`src/rtl/morse_pkg.sv`:
```
// Shared definitions for the Morse key path: symbol codes (also used by the
// downstream decoder), sequencer state encoding and duration helpers.
package morse_pkg;

   localparam logic [1:0] SYM_DOT        = 2'b00;
   localparam logic [1:0] SYM_DASH       = 2'b01;
   localparam logic [1:0] SYM_LETTER_END = 2'b10;
   localparam logic [1:0] SYM_WORD_END   = 2'b11;

   localparam int          DUR_W   = 16;
   localparam logic [15:0] DUR_MAX = 16'hFFFF;

   typedef enum logic [1:0] {
      ST_IDLE       = 2'd0,
      ST_PRESS      = 2'd1,
      ST_GAP_LETTER = 2'd2,
      ST_GAP_WORD   = 2'd3
   } state_e;

   // Saturating increment: the duration counter must never wrap.
   function automatic logic [15:0] dur_sat_inc(input logic [15:0] d);
      logic [15:0] r;
      if (d == DUR_MAX) begin
         r = d;
      end else begin
         r = d + 16'd1;
      end
      return r;
   endfunction

endpackage

```
`src/rtl/ms_tick_gen.sv`:
```
// Millisecond tick divider; restart realigns the tick phase to a key edge.
module ms_tick_gen #(
   parameter int CLK_FREQ = 100_000
) (
   input  logic clk,
   input  logic rst,
   input  logic restart,
   output logic tick
);

   localparam int             DIV  = CLK_FREQ / 1000;
   localparam int             CW   = (DIV > 1) ? $clog2(DIV) : 1;
   localparam logic [CW-1:0] TERM = CW'(DIV - 1);

   logic [CW-1:0] cnt_r;
   logic [CW-1:0] cnt_nxt_s;
   logic          tick_r;

   // Next divider count, cleared on reset or restart, wrapping at the terminal value.
   always_comb begin
      cnt_nxt_s = cnt_r;
      if (rst || restart) begin
         cnt_nxt_s = '0;
      end else if (cnt_r == TERM) begin
         cnt_nxt_s = '0;
      end else begin
         cnt_nxt_s = cnt_r + CW'(1);
      end
   end

   // Divider count and registered terminal-count tick.
   always_ff @(posedge clk) begin
      cnt_r  <= cnt_nxt_s;
      tick_r <= (cnt_nxt_s == TERM);
   end

   assign tick = tick_r;

endmodule

```
`src/rtl/morse_key_sequencer.sv`:
```
// Turns debounced key activity into DOT/DASH/LETTER_END/WORD_END symbols,
// timed in ms, delivered through a single-entry valid/ready output register.
module morse_key_sequencer
   import morse_pkg::*;
#(
   parameter int CLK_FREQ      = 100_000,
   parameter int DOT_MAX_MS    = 200,
   parameter int LETTER_GAP_MS = 600,
   parameter int WORD_GAP_MS   = 1400
) (
   input  logic       clk,
   input  logic       rst,
   input  logic       btn_level,
   output logic       sym_valid,
   input  logic       sym_ready,
   output logic [1:0] sym_code,
   output logic       overflow,
   input  logic       ovf_clr,
   output logic       busy
);

   localparam logic [15:0] DOT_LIM    = 16'(DOT_MAX_MS);
   localparam logic [15:0] LETTER_LIM = 16'(LETTER_GAP_MS);
   localparam logic [15:0] WORD_LIM   = 16'(WORD_GAP_MS);

   state_e      state_r;
   logic        btn_prev_r;
   logic [15:0] dur_r;
   logic        sym_valid_r;
   logic [1:0]  sym_code_r;
   logic        overflow_r;
   logic        busy_r;

   logic        rise_s;
   logic        fall_s;
   logic        tick_s;
   logic [15:0] elapsed_s;
   logic        emit_s;
   logic [1:0]  emit_code_s;
   logic        accept_s;

   assign rise_s = btn_level & ~btn_prev_r;
   assign fall_s = ~btn_level & btn_prev_r;

   ms_tick_gen #(
      .CLK_FREQ (CLK_FREQ)
   ) u_tick (
      .clk     (clk),
      .rst     (rst),
      .restart (rise_s | fall_s),
      .tick    (tick_s)
   );

   // Elapsed ms including a tick landing this cycle, so a press of exactly N ms reads N.
   always_comb begin
      elapsed_s = dur_r;
      if (tick_s) begin
         elapsed_s = dur_sat_inc(dur_r);
      end else begin
         elapsed_s = dur_r;
      end
   end

   // Symbol request decode; a rise in a gap suppresses the threshold emit.
   always_comb begin
      emit_s      = 1'b0;
      emit_code_s = SYM_DOT;
      case (state_r)
         ST_PRESS: begin
            if (fall_s) begin
               emit_s      = 1'b1;
               emit_code_s = (elapsed_s < DOT_LIM) ? SYM_DOT : SYM_DASH;
            end else begin
               emit_s = 1'b0;
            end
         end
         ST_GAP_LETTER: begin
            if (!rise_s && (elapsed_s >= LETTER_LIM)) begin
               emit_s      = 1'b1;
               emit_code_s = SYM_LETTER_END;
            end else begin
               emit_s = 1'b0;
            end
         end
         ST_GAP_WORD: begin
            if (!rise_s && (elapsed_s >= WORD_LIM)) begin
               emit_s      = 1'b1;
               emit_code_s = SYM_WORD_END;
            end else begin
               emit_s = 1'b0;
            end
         end
         default: begin
            emit_s = 1'b0;
         end
      endcase
   end

   assign accept_s = ~sym_valid_r | sym_ready;

   // Sequencer FSM, duration counter and single-entry output register.
   always_ff @(posedge clk) begin
      if (rst) begin
         state_r     <= ST_IDLE;
         btn_prev_r  <= 1'b1;
         dur_r       <= 16'd0;
         sym_valid_r <= 1'b0;
         sym_code_r  <= SYM_DOT;
         overflow_r  <= 1'b0;
         busy_r      <= 1'b0;
      end else begin
         btn_prev_r <= btn_level;

         if (rise_s || fall_s) begin
            dur_r <= 16'd0;
         end else if (tick_s) begin
            dur_r <= dur_sat_inc(dur_r);
         end else begin
            dur_r <= dur_r;
         end

         case (state_r)
            ST_IDLE: begin
               if (rise_s) begin
                  state_r <= ST_PRESS;
                  busy_r  <= 1'b1;
               end else begin
                  busy_r  <= 1'b0;
               end
            end
            ST_PRESS: begin
               busy_r <= 1'b1;
               if (fall_s) begin
                  state_r <= ST_GAP_LETTER;
               end
            end
            ST_GAP_LETTER: begin
               busy_r <= 1'b1;
               if (rise_s) begin
                  state_r <= ST_PRESS;
               end else if (emit_s) begin
                  state_r <= ST_GAP_WORD;
               end
            end
            ST_GAP_WORD: begin
               if (rise_s) begin
                  state_r <= ST_PRESS;
                  busy_r  <= 1'b1;
               end else if (emit_s) begin
                  state_r <= ST_IDLE;
                  busy_r  <= 1'b0;
               end else begin
                  busy_r  <= 1'b1;
               end
            end
            default: begin
               state_r <= ST_IDLE;
               busy_r  <= 1'b0;
            end
         endcase

         // A refused emit leaves the held symbol untouched and flags the loss.
         if (emit_s && accept_s) begin
            sym_valid_r <= 1'b1;
            sym_code_r  <= emit_code_s;
         end else if (sym_valid_r && sym_ready) begin
            sym_valid_r <= 1'b0;
         end

         if (emit_s && !accept_s) begin
            overflow_r <= 1'b1;
         end else if (ovf_clr) begin
            overflow_r <= 1'b0;
         end
      end
   end

   assign sym_valid = sym_valid_r;
   assign sym_code  = sym_code_r;
   assign overflow  = overflow_r;
   assign busy      = busy_r;

endmodule

```
`config.mk`:
```
export PLATFORM = ihp-sg13g2
export DESIGN_NAME = morse_key_sequencer
export DESIGN_NICKNAME = d
export VERILOG_FILES = /design/src/rtl/morse_pkg.sv /design/src/rtl/ms_tick_gen.sv /design/src/rtl/morse_key_sequencer.sv
export SDC_FILE = /design/constraint.sdc
export NUM_CORES = 1
export LEC_CHECK = 0
export ABC_AREA = 1
export BUFFER_PORTS_ARGS = -buffer_cell sg13g2_buf_2
export CAP_MARGIN = 20
export CELL_PAD_IN_SITES_DETAIL_PLACEMENT = 0
export CELL_PAD_IN_SITES_GLOBAL_PLACEMENT = 1
export CORE_AREA = 24 24 154 118
export DETAILED_ROUTE_END_ITERATION = 7
export DIE_AREA = 0 0 178 142
export PLACE_DENSITY_LB_ADDON = 0.1
export SYNTH_ARGS = -nofsm -noshare
export SYNTH_HDL_FRONTEND = slang
export SYNTH_SLANG_ARGS = --single-unit
```
`constraint.sdc`:
```
create_clock -name clk -period 2.6 [get_ports clk]
set_input_delay 0.39 -clock clk [delete_from_list [all_inputs] [get_ports clk]]
set_output_delay 0.39 -clock clk [all_outputs]
set_load 0.02 [all_outputs]
```
# --- Word-level counts from Yosys, hierarchy flattened ---
# Cells that the tools add are included.
word_totals:
  memories: 0
  mem_bits_ro: 0
  latch_bits: 0
  reg_bits: 32
  ramBits: 0
classes:
  div: 0
  n_lt_le_gt_ge: 3
  bitwise_logic: 7
  shifts: 0
  eq_ne: 10
  mux: 28
  n_mul: 0
  n_addsub: 2
  n_reduce_logical: 15
op_table:
  columns: ["cell", "n"]
  rows:
  - ["16-bit two-way mux", 2]
  - ["16-bit by 1-bit adder with 16-bit output, second input constant", 1]
  - ["16-bit == test, second input constant", 1]
  - ["16-bit by 10-bit greater-or-equal comparator with 1-bit output, second input constant", 1]
  - ["16-bit by 11-bit greater-or-equal comparator with 1-bit output, second input constant", 1]
  - ["16-bit by 8-bit less-than comparator with 1-bit output, second input constant", 1]
  - ["2-bit two-way mux", 8]
  - ["7-bit == test, second input constant", 2]
  - ["7-bit two-way mux", 2]
  - ["1-bit two-way mux", 12]
  - ["2-bit one-hot mux with 4 select lines", 1]
  - ["7-bit by 1-bit adder with 7-bit output, second input constant", 1]
  - ["3-bit inequality test, second input constant", 2]
  - ["1-bit one-hot mux with 3 select lines", 2]
  - ["2-bit one-hot mux with 3 select lines", 1]
  - ["1-bit logical AND", 5]
  - ["2-bit == test, second input constant", 2]
  - ["2-bit inequality test, second input constant", 2]
  - ["4-bit AND reduction", 1]
  - ["2-bit nonzero test", 2]
  - ["2-bit OR reduction", 2]
  - ["1-bit inverter", 3]
  - ["1-bit AND", 2]
  - ["2-bit by 1-bit == test with 1-bit output, second input constant", 1]
  - ["other kinds (4)", 7]

# --- Depth between registers and ports, before layout ---
# Gate-level depths: netlist of run 1.
depth:
  word_depth: 10
  depth_mapped: 18

# --- Cells and area by module ---
# A second synthesis of run 1 with hierarchy kept.
hier_totals:
  cells_unflattened: 243
  hier_area_um2: 3327.6
modules_own_cells:
  columns: ["module", "seq_area_each_um2", "area_each_um2", "n_inst", "cells_per_inst"]
  rows:
  - ["morse_key_sequencer", 1175.7, 2547.4, 1, 189]
  - ["ms_tick_gen", 391.9, 780.2, 1, 54]

# --- Worst setup path after synthesis of run 1 ---
# OpenSTA, ideal clock, no wires.
synth_path:
  path_type: "register to register"
  from: "reg dur_r[0]"
  to: "reg sym_code_r[1], in the netlist sym_code[1]"
  arrival_ns: 1.318
  slack_ns: 1.161
  path_buffers: 0
  required_time_ns: 2.479
  path_stages_with_launch: 15
  path_cell_list: "dfrbpq_1 > nand2_2 > nor2_2 > nand3_1 > nor2_2 > nand2b_2 > a21oi_2 > nand2_2 > nor3_2 > nand2_2 > nand2_2 > nand3_1 > nand2_1 > nand2_2 > a21oi_2"
synth_via:
  elab_chain_cells: 8
  word_cells_on_any_way: 15
synth_rtl:
  columns: ["item", "line", "source"]
  rows:
  - ["start, declared", "morse_key_sequencer.sv:28", "logic [15:0] dur_r;"]
  - ["start signal, assigned", "morse_key_sequencer.sv:117", "dur_r <= dur_sat_inc(dur_r);"]
  - ["start signal, assigned", "morse_key_sequencer.sv:119", "dur_r <= dur_r;"]
  - ["16-bit by 1-bit adder with 16-bit output / 16-bit == test (equally long branches)", "morse_pkg.sv:26, morse_pkg.sv:23", null]
  - ["16-bit two-way mux", null, null]
  - ["16-bit two-way mux (*)", null, null]
  - ["16-bit by 11-bit greater-or-equal comparator with 1-bit output / 16-bit by 10-bit greater-or-equal comparator with 1-bit output (equally long branches)", "morse_key_sequencer.sv:86, morse_key_sequencer.sv:78", null]
  - ["1-bit logical AND (on tied branches)", "morse_key_sequencer.sv:86, morse_key_sequencer.sv:78", null]
  - ["1-bit two-way mux (on tied branches)", "morse_key_sequencer.sv:86, morse_key_sequencer.sv:78", null]
  - ["1-bit one-hot mux with 3 select lines", "morse_key_sequencer.sv:68", "case (state_r)"]
  - ["1-bit logical AND", "morse_key_sequencer.sv:163", "if (emit_s && accept_s) begin"]
  - ["end signal, assigned", "morse_key_sequencer.sv:165", "sym_code_r <= emit_code_s;"]
  - ["end, declared", "morse_key_sequencer.sv:30", "logic [1:0] sym_code_r;"]
# Every way passes the cells marked *; elsewhere a longest branch is shown, timed or not.
# A chain may end at the register's enable or synchronous reset.

# --- Final worst setup path of run 1 ---
layout_path:
  from: "reg dur_r[5]"
  to: "reg sym_code_r[0], in the netlist sym_code[0]"
# Same word-level chain as after synthesis.

==> results of run 1 <==
## synthesized netlist by cell type, drive strengths merged
library cell / number
a21o: 1
a21oi: 24
a22oi: 1
and2: 1
buf: 3
dfrbpq: 32
inv: 39
nand2: 56
nand2b: 12
nand3: 17
nand4: 2
nor2: 38
nor2b: 5
nor3: 11
nor4: 3
o21ai: 5
or2: 1
tiehi: 1
xnor2: 3
xor2: 1
## where the power goes
part	internal, mW	total [mW]	switching (mW)
Combinational	0.00820	0.0280	0.0198
Sequential	0.671	0.673	0.00204
Clock	0.126	0.245	0.118
## worst max-delay path, cell delays in order, from the launching register on
cell	delay, ps
dfrbpq_1	230
nand2_1	100
nor2_1	80
nand2_1	90
inv_1	50
nand3_1	130
buf_1	190
nand2_2	90
nor2_1	50
nand3_1	50
nand2_1	70
nand2_2	50
nand2_2	60
nand2_2	50
nand3_1	210
nand3_1	100
nand2_1	60
nor2_1	50
## sequential cells by signal, indices dropped and copies added (netlist names)
name          flops
sym_valid         1
overflow          1
u_tick.cnt_r      7
sym_code          2
u_tick.tick       1
state_r           2
btn_prev_r        1
dur_r            16
busy              1
## how the worst max path moves through the flow
stage / endpoint / start / depth (start not counted)
4_1_cts: sym_code[0]$_SDFFE_PP0P_ / dur_r[5]$_SDFF_PP0_ / 17
5_1_grt: sym_code[0]$_SDFFE_PP0P_ / dur_r[5]$_SDFF_PP0_ / 17
3_3_place_gp: sym_code[0]$_SDFFE_PP0P_ / dur_r[5]$_SDFF_PP0_ / 17
2_1_floorplan: sym_code[1]$_SDFFE_PP0P_ / dur_r[0]$_SDFF_PP0_ / 14
3_5_place_dp: sym_code[0]$_SDFFE_PP0P_ / dur_r[5]$_SDFF_PP0_ / 17
6_report: sym_code[0]$_SDFFE_PP0P_ / dur_r[5]$_SDFF_PP0_ / 17
## per-layer routing
metal | track usage (%) | routed length [um] | part of all wire, % | vias up
Metal1 | - | - | - | 897
Metal2 | 7.50 | 2910 | 51 | 660
Metal3 | 6.26 | 2800 | 49 | 4
Metal4 | 0 | 21 | 0.37 | 0
Metal5 | 0 | 0 | 0 | -
## per-stage QoR
stage               worst slack [ps]  power [mW]  area (um2)  util (%)
finish                           765       0.945        3890      33.1
floorplan                       1160       0.699        3680         -
global placement                 691       0.709        3760      31.9
CTS                              712       0.957        3890      33.1
global route                     494       0.980        3890      33.1
detailed placement               721       0.708        3760      31.9
## cell type report
cell class,count,share of cell area [%]
clock buffer,9,3.36
inverter,39,5.51
multi-input combinational,181,42.2
sequential,32,40.3
tie,32,5.98
timing repair buffer,12,2.66
## logic make-up after synthesis
kind of cell	count (synthesis)
buf+inv	42
simple gates	146
other cells	1
xor+xnor	4
compound gates	31
flops	32
==> results.md, run 1 <==
* Worst skew pair latency at 230 ps
* Final Hold Fails at 0
* Root Driver: buf_4
* Worst-margin pin slew at 237 ps
* N_taps at 0
* First-pass iteration count of the detailed router at 4
* DIE WIDTH at 178 um
* Total global-route track usage at 3.41%
* Mapped Cells at 256
* Worst path required time at 2710 ps
* Worst r2r path cells at 17
* Final count of pins violating max slew at 0
* Fin cells at ~310
* Critical Path Source Type: flop
* Clock-pin slew on the worst setup and hold paths at approximately 40 ps
* Largest net degree at the start of global routing at 9
* Post-Syn Area per Cell at 13.5 um2
* Hold WS at 287 ps
* Synth warn at 1
* Most frequent cells in the layout: nand2_1 (41), inv_1 (38), nor2_1 (33), dfrbpq_1 (32), tiehi (32)
* Final Skew at around 6.5 ps
* Post-cts resize count at 0
* Main combinational cell family by area after synthesis: simple AND/OR/NAND/NOR gates
* Max Cap Viol at 0
* Cell variety after synth at 29
* CP Capture Type: flop
* Post-route DRC at 0
* RSZ-0062 raised after global routing: false
* GRT overflow at 0
* Final min period at 1830 ps
* Simple-gate share of the synthesized area at 37.0%
* Commonest non-fill, non-tap cell in the layout: nand2_1
* Vias in the first global route at 1679
* Post-synthesis sequential area ratio at around 45%
* Hold WC Path Type: reg2reg
* Placed cell count at 296
* Sequential cell area at 0.00157 mm2
* Initial DRC Count at 67
* Peak supply drop at 2260 uV
* Die extent in y at 142 um
* CTS tree: done
* Final setup violation count at 0
* Min-Delay Startpoint: u_tick.cnt_r[0]$_DFF_P_
* Post-CTS Setup Bufs at 0
* Row cnt at 24
* Final antenna-violating net count at 0
* FF+latch count, synth at 32
* XOR/XNOR Fraction of Synth Area at 1.68%
* Fraction of layout cells with a size suffix above 1 at around 16%
* Fmax at 0.545 GHz
* Worst Setup Path Type: reg2reg
* Outcome: finished, final reports clean
* Pleak at 498 nW
* Hold depth at 1
* H-tree level count at 3
* Max-fanout violation count at 0
* Top-area cell type share of the netlist area at 45.4%
* Hold Path Sink: u_tick.cnt_r[0]$_DFF_P_
* Cts hold-fix bufs at 0
* Worst Path Arrival at 1940 ps
* P per Cell Area at 243 mW/mm2
* Area of the die at 0.0253 mm2
* Initial Util at 29.4%
* Clk buf depth at 2
* Post-synthesis mux area share at 0%
* Area of the multi-input gates at 0.00164 mm2
* Rel. slew slack at 90.5%
* Initial antenna violation count at 0
* Compound-Gate Fraction of Synth Area at 8.77%
* Largest cells by area after synthesis: dfrbpq_1 (45%), nand2_1 (8.6%), nor2_1 (6.9%), inv_1 (6.0%), a21oi_1 (5.5%)
* Fin crit share at 70.6%
* Area Overhead vs Synth at 12.4%
* I/O Pins at 10
* RePlAce Congestion at around 0.47
* Core area at 0.0118 mm2
* RR Endpoint: sym_code[0]$_SDFFE_PP0P_
* Routed wire length at 5730 um
* Clk sinks at 32
* Routed WL per cell at 18.8 um
* DR vias at 1561
* TritonCTS Buffers at 9
* Nets@finish at 312
* R2r startpoint: dur_r[5]$_SDFF_PP0_
* Antenna cells at 0
* Crit-path max FO at 8
* Hpwl dp at 4630 um
* Fill cells at 800
* Area leader, netlist: dfrbpq_1
* Vias/cell at ~5.1
* Mapped cell area at 0.00346 mm2
* R2r setup slk at about 770 ps
* Global-route wire length before repair at 9480 um
* Sum Neg Setup Slack at 0 ps
* PortBufs at 9
No activity file was read; power rests on OpenSTA's default activity.
==> inputs of run 2 (changes only) <==
--- a/config.mk
+++ b/config.mk
@@ -5,14 +5,14 @@
 export SDC_FILE = /design/constraint.sdc
 export NUM_CORES = 1
 export LEC_CHECK = 0
-export ABC_AREA = 1
+export ABC_AREA = 0
 export BUFFER_PORTS_ARGS = -buffer_cell sg13g2_buf_2
 export CAP_MARGIN = 20
 export CELL_PAD_IN_SITES_DETAIL_PLACEMENT = 0
 export CELL_PAD_IN_SITES_GLOBAL_PLACEMENT = 1
-export CORE_AREA = 24 24 154 118
+export CORE_AREA = 24 24 150 116
 export DETAILED_ROUTE_END_ITERATION = 7
-export DIE_AREA = 0 0 178 142
+export DIE_AREA = 0 0 174 140
 export PLACE_DENSITY_LB_ADDON = 0.1
 export SYNTH_ARGS = -nofsm -noshare
 export SYNTH_HDL_FRONTEND = slang
==> constraint.sdc (replaced) <==
create_clock -name clk -period 1.5 [get_ports clk]
set_input_delay 0.225 -clock clk [delete_from_list [all_inputs] [get_ports clk]]
set_output_delay 0.225 -clock clk [all_outputs]
set_load 0.02 [all_outputs]
==> run 2 against run 1 <==
  * Die area shrank 3.6%
  * First-iteration DRC count is 52% lower
  * Power is 73% higher
  * Sequential cell count unchanged
  * Worst setup slack got worse by 620 ps
  * Clock power rose by 73%
  * Non-clock buffer count rose by 20
  * Synthesized cell count is 20% lower
  * Cell count decreased by 11%
  * Via count is 0.96% higher
  * Synthesized area down 6.1%
  * Largest cell class unchanged
  * Highest routed layer unchanged
==> results.md, run 2 <==
* Synth warn at 1
* H-tree level count at 3
* FF+latch count, synth at 32
* Outcome: finished, final reports clean
* Synth Flop Type: dfrbpq_1
* Placed cell count at 259
* Routed WL per cell at 21.6 um
* Worst-margin pin slew at 298 ps
* CP Capture Type: flop
* Final min period at about 1400 ps
* DIE WIDTH at 174 um
* Area of the die at 0.0244 mm2
* Critical Path Source Type: flop
* Vias in the first global route at 1700
* RePlAce Congestion at 0.460
* Final Hold Fails at 0
* First-pass iteration count of the detailed router at 4
* GR Metal2 Demand/Resource at 6.13%
* Clock-pin slew on the worst setup and hold paths at 40 ps
* Post-route Metal2 wirelength at 2500 um
* Buf/Inv on CP at 2
* Antenna cells at 0
* Worst Setup Path Type: reg2reg
* Area leader, netlist: dfrbpq_1
* Worst skew pair latency at 230 ps
* CTS tree: done
* Fraction of layout cells with a size suffix above 1 at between 9 and 10%
* Hpwl dp at roughly 4700 um
* Largest net degree at the start of global routing at 9
* Total global-route track usage at 3.48%
* Final antenna-violating net count at 0
* PortBufs at 9
* Max-fanout violation count at 0
* Crit path largest cell delay at ~230 ps
* Final core utilization at 34.8%
* Synth top cells by count: dfrbpq_1 (32), nor2_1 (26), a21oi_1 (16)
* Post-Syn Area per Cell at 15.9 um2
* Metal3 Use GR at 7.56%
* Most frequent cell after synthesis: dfrbpq_1
* Number of flip-flops in the largest register at 16
* Biggest register: dur_r
* Rel. slew slack at between 80 and 90%
* Fin cells at 271
* Hold WC Path Type: in2reg
* Cts hold-fix bufs at 0
* Largest cells by area after synthesis: dfrbpq_1 (48%), nor2_1 (5.8%), a21oi_1 (4.5%), nand3_1 (3.4%), nor3_1 (3.4%)
* CP dominant cell by count: buf_1
* RSZ-0062 raised after global routing: false
* Final count of pins violating max slew at 0
* Worst Path Arrival at 1450 ps
* Most used routing layer in global routing: Metal3
* Root Driver: buf_4
* Die extent in y at between 100 and 150 um
* Metal4 Usage GRT at 0%
* Final setup violation count at 0
* Peak supply drop at 13800 uV
* Max Cap Viol at 0
* Vias/cell at 5.82
* Core area at 0.0109 mm2
* P per Cell Area at about 430 mW/mm2
* Cell Chain, Critical Path: nand4_1, buf_1, nor4_2, buf_1, nand3_1, xor2_1, a21oi_1
* Worst path required time at 1590 ps
* Row cnt at 23
* Area Overhead vs Synth at 17.3%
* Initial DRC Count at 32
* Final Skew at 4.29 ps
* Clk buf depth at 2
* Pleak at 453 nW
* Metal3 WL post-DR at between 3000 and 4000 um
* Most frequent cells in the layout: dfrbpq_1 (32), tiehi (32), nor2_1 (26), buf_1 (20), a21oi_1 (16)
* Crit-path max FO at 5
* Mapped cell area at between 0.003 and 0.004 mm2
* Fmax at 0.738 GHz
* Initial antenna violation count at 0
* Clk sinks at 32
* DR vias at 1576
* Initial Util at 29.7%
* Metal4 routed WL at 2 um
* Overall Power at 1.64 mW
* Post-route DRC at 0
* TritonCTS Buffers at 9
* I/O Pins at 10
* Sum Neg Setup Slack at 0 ps
* Routed wire length at 5860 um
* GRT overflow at 0
* Fin crit share at between 90% and 100%
* Top flop regs: dur_r: 16 flops, u_tick.cnt_r: 7 flops
* Global-route wire length before repair at between 9000 and 10000 um
* Cell variety after synth at 30
* Post-synthesis sequential area ratio at 48.3%
* N_taps at 0
* Nets@finish at 278
* Crit-path leading delay family: simple AND/OR/NAND/NOR gates
* Slowest-stage cell, CP: dfrbpq_1
* Mapped Cells at 204
* Top-area cell type share of the netlist area at approximately 48%
run 2: repair_timing:
| action | in CTS | in global routing |
|---|---|---|
| gates resized for setup | 0 | 0 |
| setup buffers | 0 | 3 |
| setup endpoints to repair | 0 | 6 |
run 2: metal layers:
metal	vias up	part of all wire (%)
Metal1	850	-
Metal2	722	43
Metal3	4	57
Metal4	0	0.034
Metal5	-	0
run 2: worst paths after layout:
path / cells past startpoint / end / slack, ps / from
setup / recovery: 7 / dur_r[12]$_SDFF_PP0_ / 140 / dur_r[1]$_SDFF_PP0_
hold reg to reg: 1 / u_tick.cnt_r[0]$_DFF_P_ / 290 / u_tick.cnt_r[0]$_DFF_P_
hold / removal: 3 / overflow$_SDFFE_PP0P_ / 220 / sym_ready
setup reg to reg: 7 / dur_r[12]$_SDFF_PP0_ / 140 / dur_r[1]$_SDFF_PP0_
run 2: where the power goes:
group          internal [mW]  switching [mW]
sequential              1.16         0.00444
clock                  0.219           0.204
combinational         0.0161          0.0329
total                   1.40           0.241
run 2: worst min-delay path, stage by stage:
cell	delay, ps
buf_2	60
nand2b_1	60
a221oi_1	60
run 2: metrics by stage:
step	hold slack (ps)	worst slack (ps)	instance area, um2
2_1_floorplan	265	248	3470
3_3_place_gp	287	98.7	3650
3_5_place_dp	285	124	3650
4_1_cts	211	93.4	3780
5_1_grt	215	11.0	3810
6_report	223	145	3810
run 2: final cells by class:
cell class | count | area (um2)
tie cells | 32 | 232
clock buffers | 9 | 131
inverters | 8 | 43.5
multi-input cells | 158 | 1570
repair buffers | 32 | 259
fillers | 731 | 7130
flip-flops and latches | 32 | 1570
run 2: logic make-up (layout without fill, tap and decap cells):
logic type	after synthesis	in the layout	synth area share [%]
and+or+nand+nor	106	106	29.7
AOI/OAI and AO/OA	38	38	12.4
DFF	32	32	48.3
xor gates and xnor gates	13	13	5.81
buffers and inverters	13	49	2.96
other	1	32	0.224
muxes	1	1	0.559
==> inputs of run 3 (changes only) <==
--- a/config.mk
+++ b/config.mk
@@ -13,6 +13,7 @@
 export CORE_AREA = 24 24 150 116
 export DETAILED_ROUTE_END_ITERATION = 7
 export DIE_AREA = 0 0 174 140
+export MAX_ROUTING_LAYER = Metal4
 export PLACE_DENSITY_LB_ADDON = 0.1
 export SYNTH_ARGS = -nofsm -noshare
 export SYNTH_HDL_FRONTEND = slang
==> constraint.sdc (replaced) <==
create_clock -name clk -period 1.5 [get_ports clk]
set_input_delay 0.45 -clock clk [delete_from_list [all_inputs] [get_ports clk]]
set_output_delay 0.45 -clock clk [all_outputs]
set_load 0.02 [all_outputs]
==> run 3 against run 2 <==
  * Via count rose by 0.25%
  * Global-route usage is 1.4 points higher
  * Die area unchanged
  * Cell count increased by 3.7%
  * Critical path depth stayed put
==> results.md, run 3 (same netlist as run 2, synthesis figures left out) <==
* Outcome: finished, final reports clean
* TritonCTS Buffers at 9
* Max-fanout violation count at 0
* Max Cap Viol at 0
* Initial Util at just under 30%
* Final Hold Fails at 0
* Largest net degree at the start of global routing at 9
* CTS tree: done
* Initial DRC Count at 57
* RSZ-0062 raised after global routing: true
* Root Driver: buf_4
* Cell Chain, Critical Path: and4_1, buf_1, nand4_1, a221oi_1, o21ai_1, and2_2, a221oi_1
* Min-Delay Startpoint: u_tick.cnt_r[0]$_DFF_P_
* Worst r2r path cells at 7
* Clk sinks at 32
* Most frequent cells in the layout: dfrbpq_1 (32), tiehi (32), buf_1 (29), nor2_1 (26), a21oi_1 (16)
* Routed wire length at 5920 um
* Critical Path Source Type: flop
* Nets@finish at 288
* Fraction of layout cells with a size suffix above 1 at 9.25%
* H-tree level count at 3
* Rel. slew slack at 87.6%
* Crit path largest cell delay at 240 ps
* Overall Power at ~1.6 mW
* Row cnt at 23
* Hold Path Sink: u_tick.cnt_r[0]$_DFF_P_
* Fill cells at 738
* Global-route wire length before repair at approximately 9700 um
* Area of the die at 0.0244 mm2
* Sum Neg Setup Slack at 0 ps
* Clk buf depth at 2
* Hpwl dp at 4750 um
* GRT overflow at 0
* Final core utilization at a little over a third
* P per Cell Area at 423 mW/mm2
* RePlAce Congestion at 0.561
* Fin crit share at just over 90%
* Final setup violation count at 0
* Die extent in y at between 100 and 150 um
* Worst path required time at 1580 ps
* I/O Pins at 10
* Final count of pins violating max slew at 0
* Top flop regs: dur_r: 16 flops, u_tick.cnt_r: 7 flops
* Antenna cells at 0
* CP Capture Type: flop
* Fin cells at approximately 280
* Clock-pin slew on the worst setup and hold paths at 40 ps
* PortBufs at 9
* Worst skew pair latency at 230 ps
* Placed cell count at approximately 270
* Peak supply drop at 2870 uV
* Hold depth at 1
* Initial antenna violation count at 0
* DR vias at 1580
* Slowest-stage cell, CP: and4_1
* N_taps at 0
* Routed WL per cell at 21.1 um
* CP dominant cell by count: a221oi_1
* Final min period at ~1400 ps
* First-pass iteration count of the detailed router at 4
* Vias in the first global route at 1768
* Number of flip-flops in the largest register at 16
* Area Overhead vs Synth at 19.5%
* Worst Setup Path Type: reg2reg
* Crit-path max FO at 4
* Final Skew at 5.10 ps
* Biggest register: dur_r
* RR Endpoint: overflow$_SDFFE_PP0P_
* Fmax at 0.713 GHz
* R2r setup slk at around 98 ps
* Hold WC Path Type: reg2reg
* Total global-route track usage at just under 5%
* Worst-margin pin slew at 310 ps
* Hold WS at around 290 ps
* R2r startpoint: dur_r[1]$_SDFF_PP0_
* Pleak at approximately 450 nW
* Worst Path Arrival at 1480 ps
* Core area at between 0.01 and 0.015 mm2
* Final antenna-violating net count at 0
* Cts hold-fix bufs at 0
* Post-route DRC at 0
* Vias/cell at ~5.6
* DIE WIDTH at 174 um
-- run 3: cell count changes in the layout (fill, tap and decap cells not counted), sizes merged --
cell,delta
buf,+10
-- run 3: power by group --
part	switching [mW]	internal [mW]
Combinational	0.0312	0.0162
Sequential	0.00463	1.16
Clock	0.209	0.219
Total	0.245	1.40
-- run 3: metal layers --
metal   GRT usage [%]  wire length, um  vias up
Metal3           7.18             3320        5
Metal4              0               34        0
Metal2           6.92             2560      707
Metal1              -                -      868
Metal5              -                0        -
-- run 3: critical path, delay by kind of cell (launching register included) --
family                 cells  cell delay, ps
AOI/OAI and AO/OA          3             430
buffers and inverters      1             110
DFF                        1             220
and+or+nand+nor            3             500
-- run 3: worst max path at each step --
stage                                    end  slack [ps]  cells after the start           startpoint
finish                 overflow$_SDFFE_PP0P_         100                      7  dur_r[1]$_SDFF_PP0_
global route                 busy$_SDFF_PP0_         -10                      7  dur_r[2]$_SDFF_PP0_
CTS                    overflow$_SDFFE_PP0P_         100                      7  dur_r[1]$_SDFF_PP0_
detailed placement     overflow$_SDFFE_PP0P_          20                      7            btn_level
global placement       overflow$_SDFFE_PP0P_          40                      7            btn_level
floorplan           sym_code[1]$_SDFFE_PP0P_         250                      6  dur_r[1]$_SDFF_PP0_
-- run 3: final cells by class --
type / instances / area (um2) / share of cell area (%)
tie cells: 32 / 232 / 5.99
clock buffers: 9 / 131 / 3.37
flip-flops and latches: 32 / 1570 / 40.4
repair buffers: 42 / 328 / 8.47
multi-input cells: 158 / 1570 / 40.6
inverters: 8 / 43.5 / 1.12
-- run 3: repair_timing --
action,in CTS,in global routing
gates resized for setup,0,2
endpoints found under the setup margin,0,4
setup buffers,0,0
-- run 3: through the flow --
| step | setup WS [ps] | cell area [um2] |
|---|---|---|
| 2_1_floorplan | 248 | 3470 |
| 3_3_place_gp | 39.3 | 3740 |
| 3_5_place_dp | 24.7 | 3740 |
| 4_1_cts | 103 | 3870 |
| 5_1_grt | -10.1 | 3880 |
| 6_report | 97.7 | 3880 |
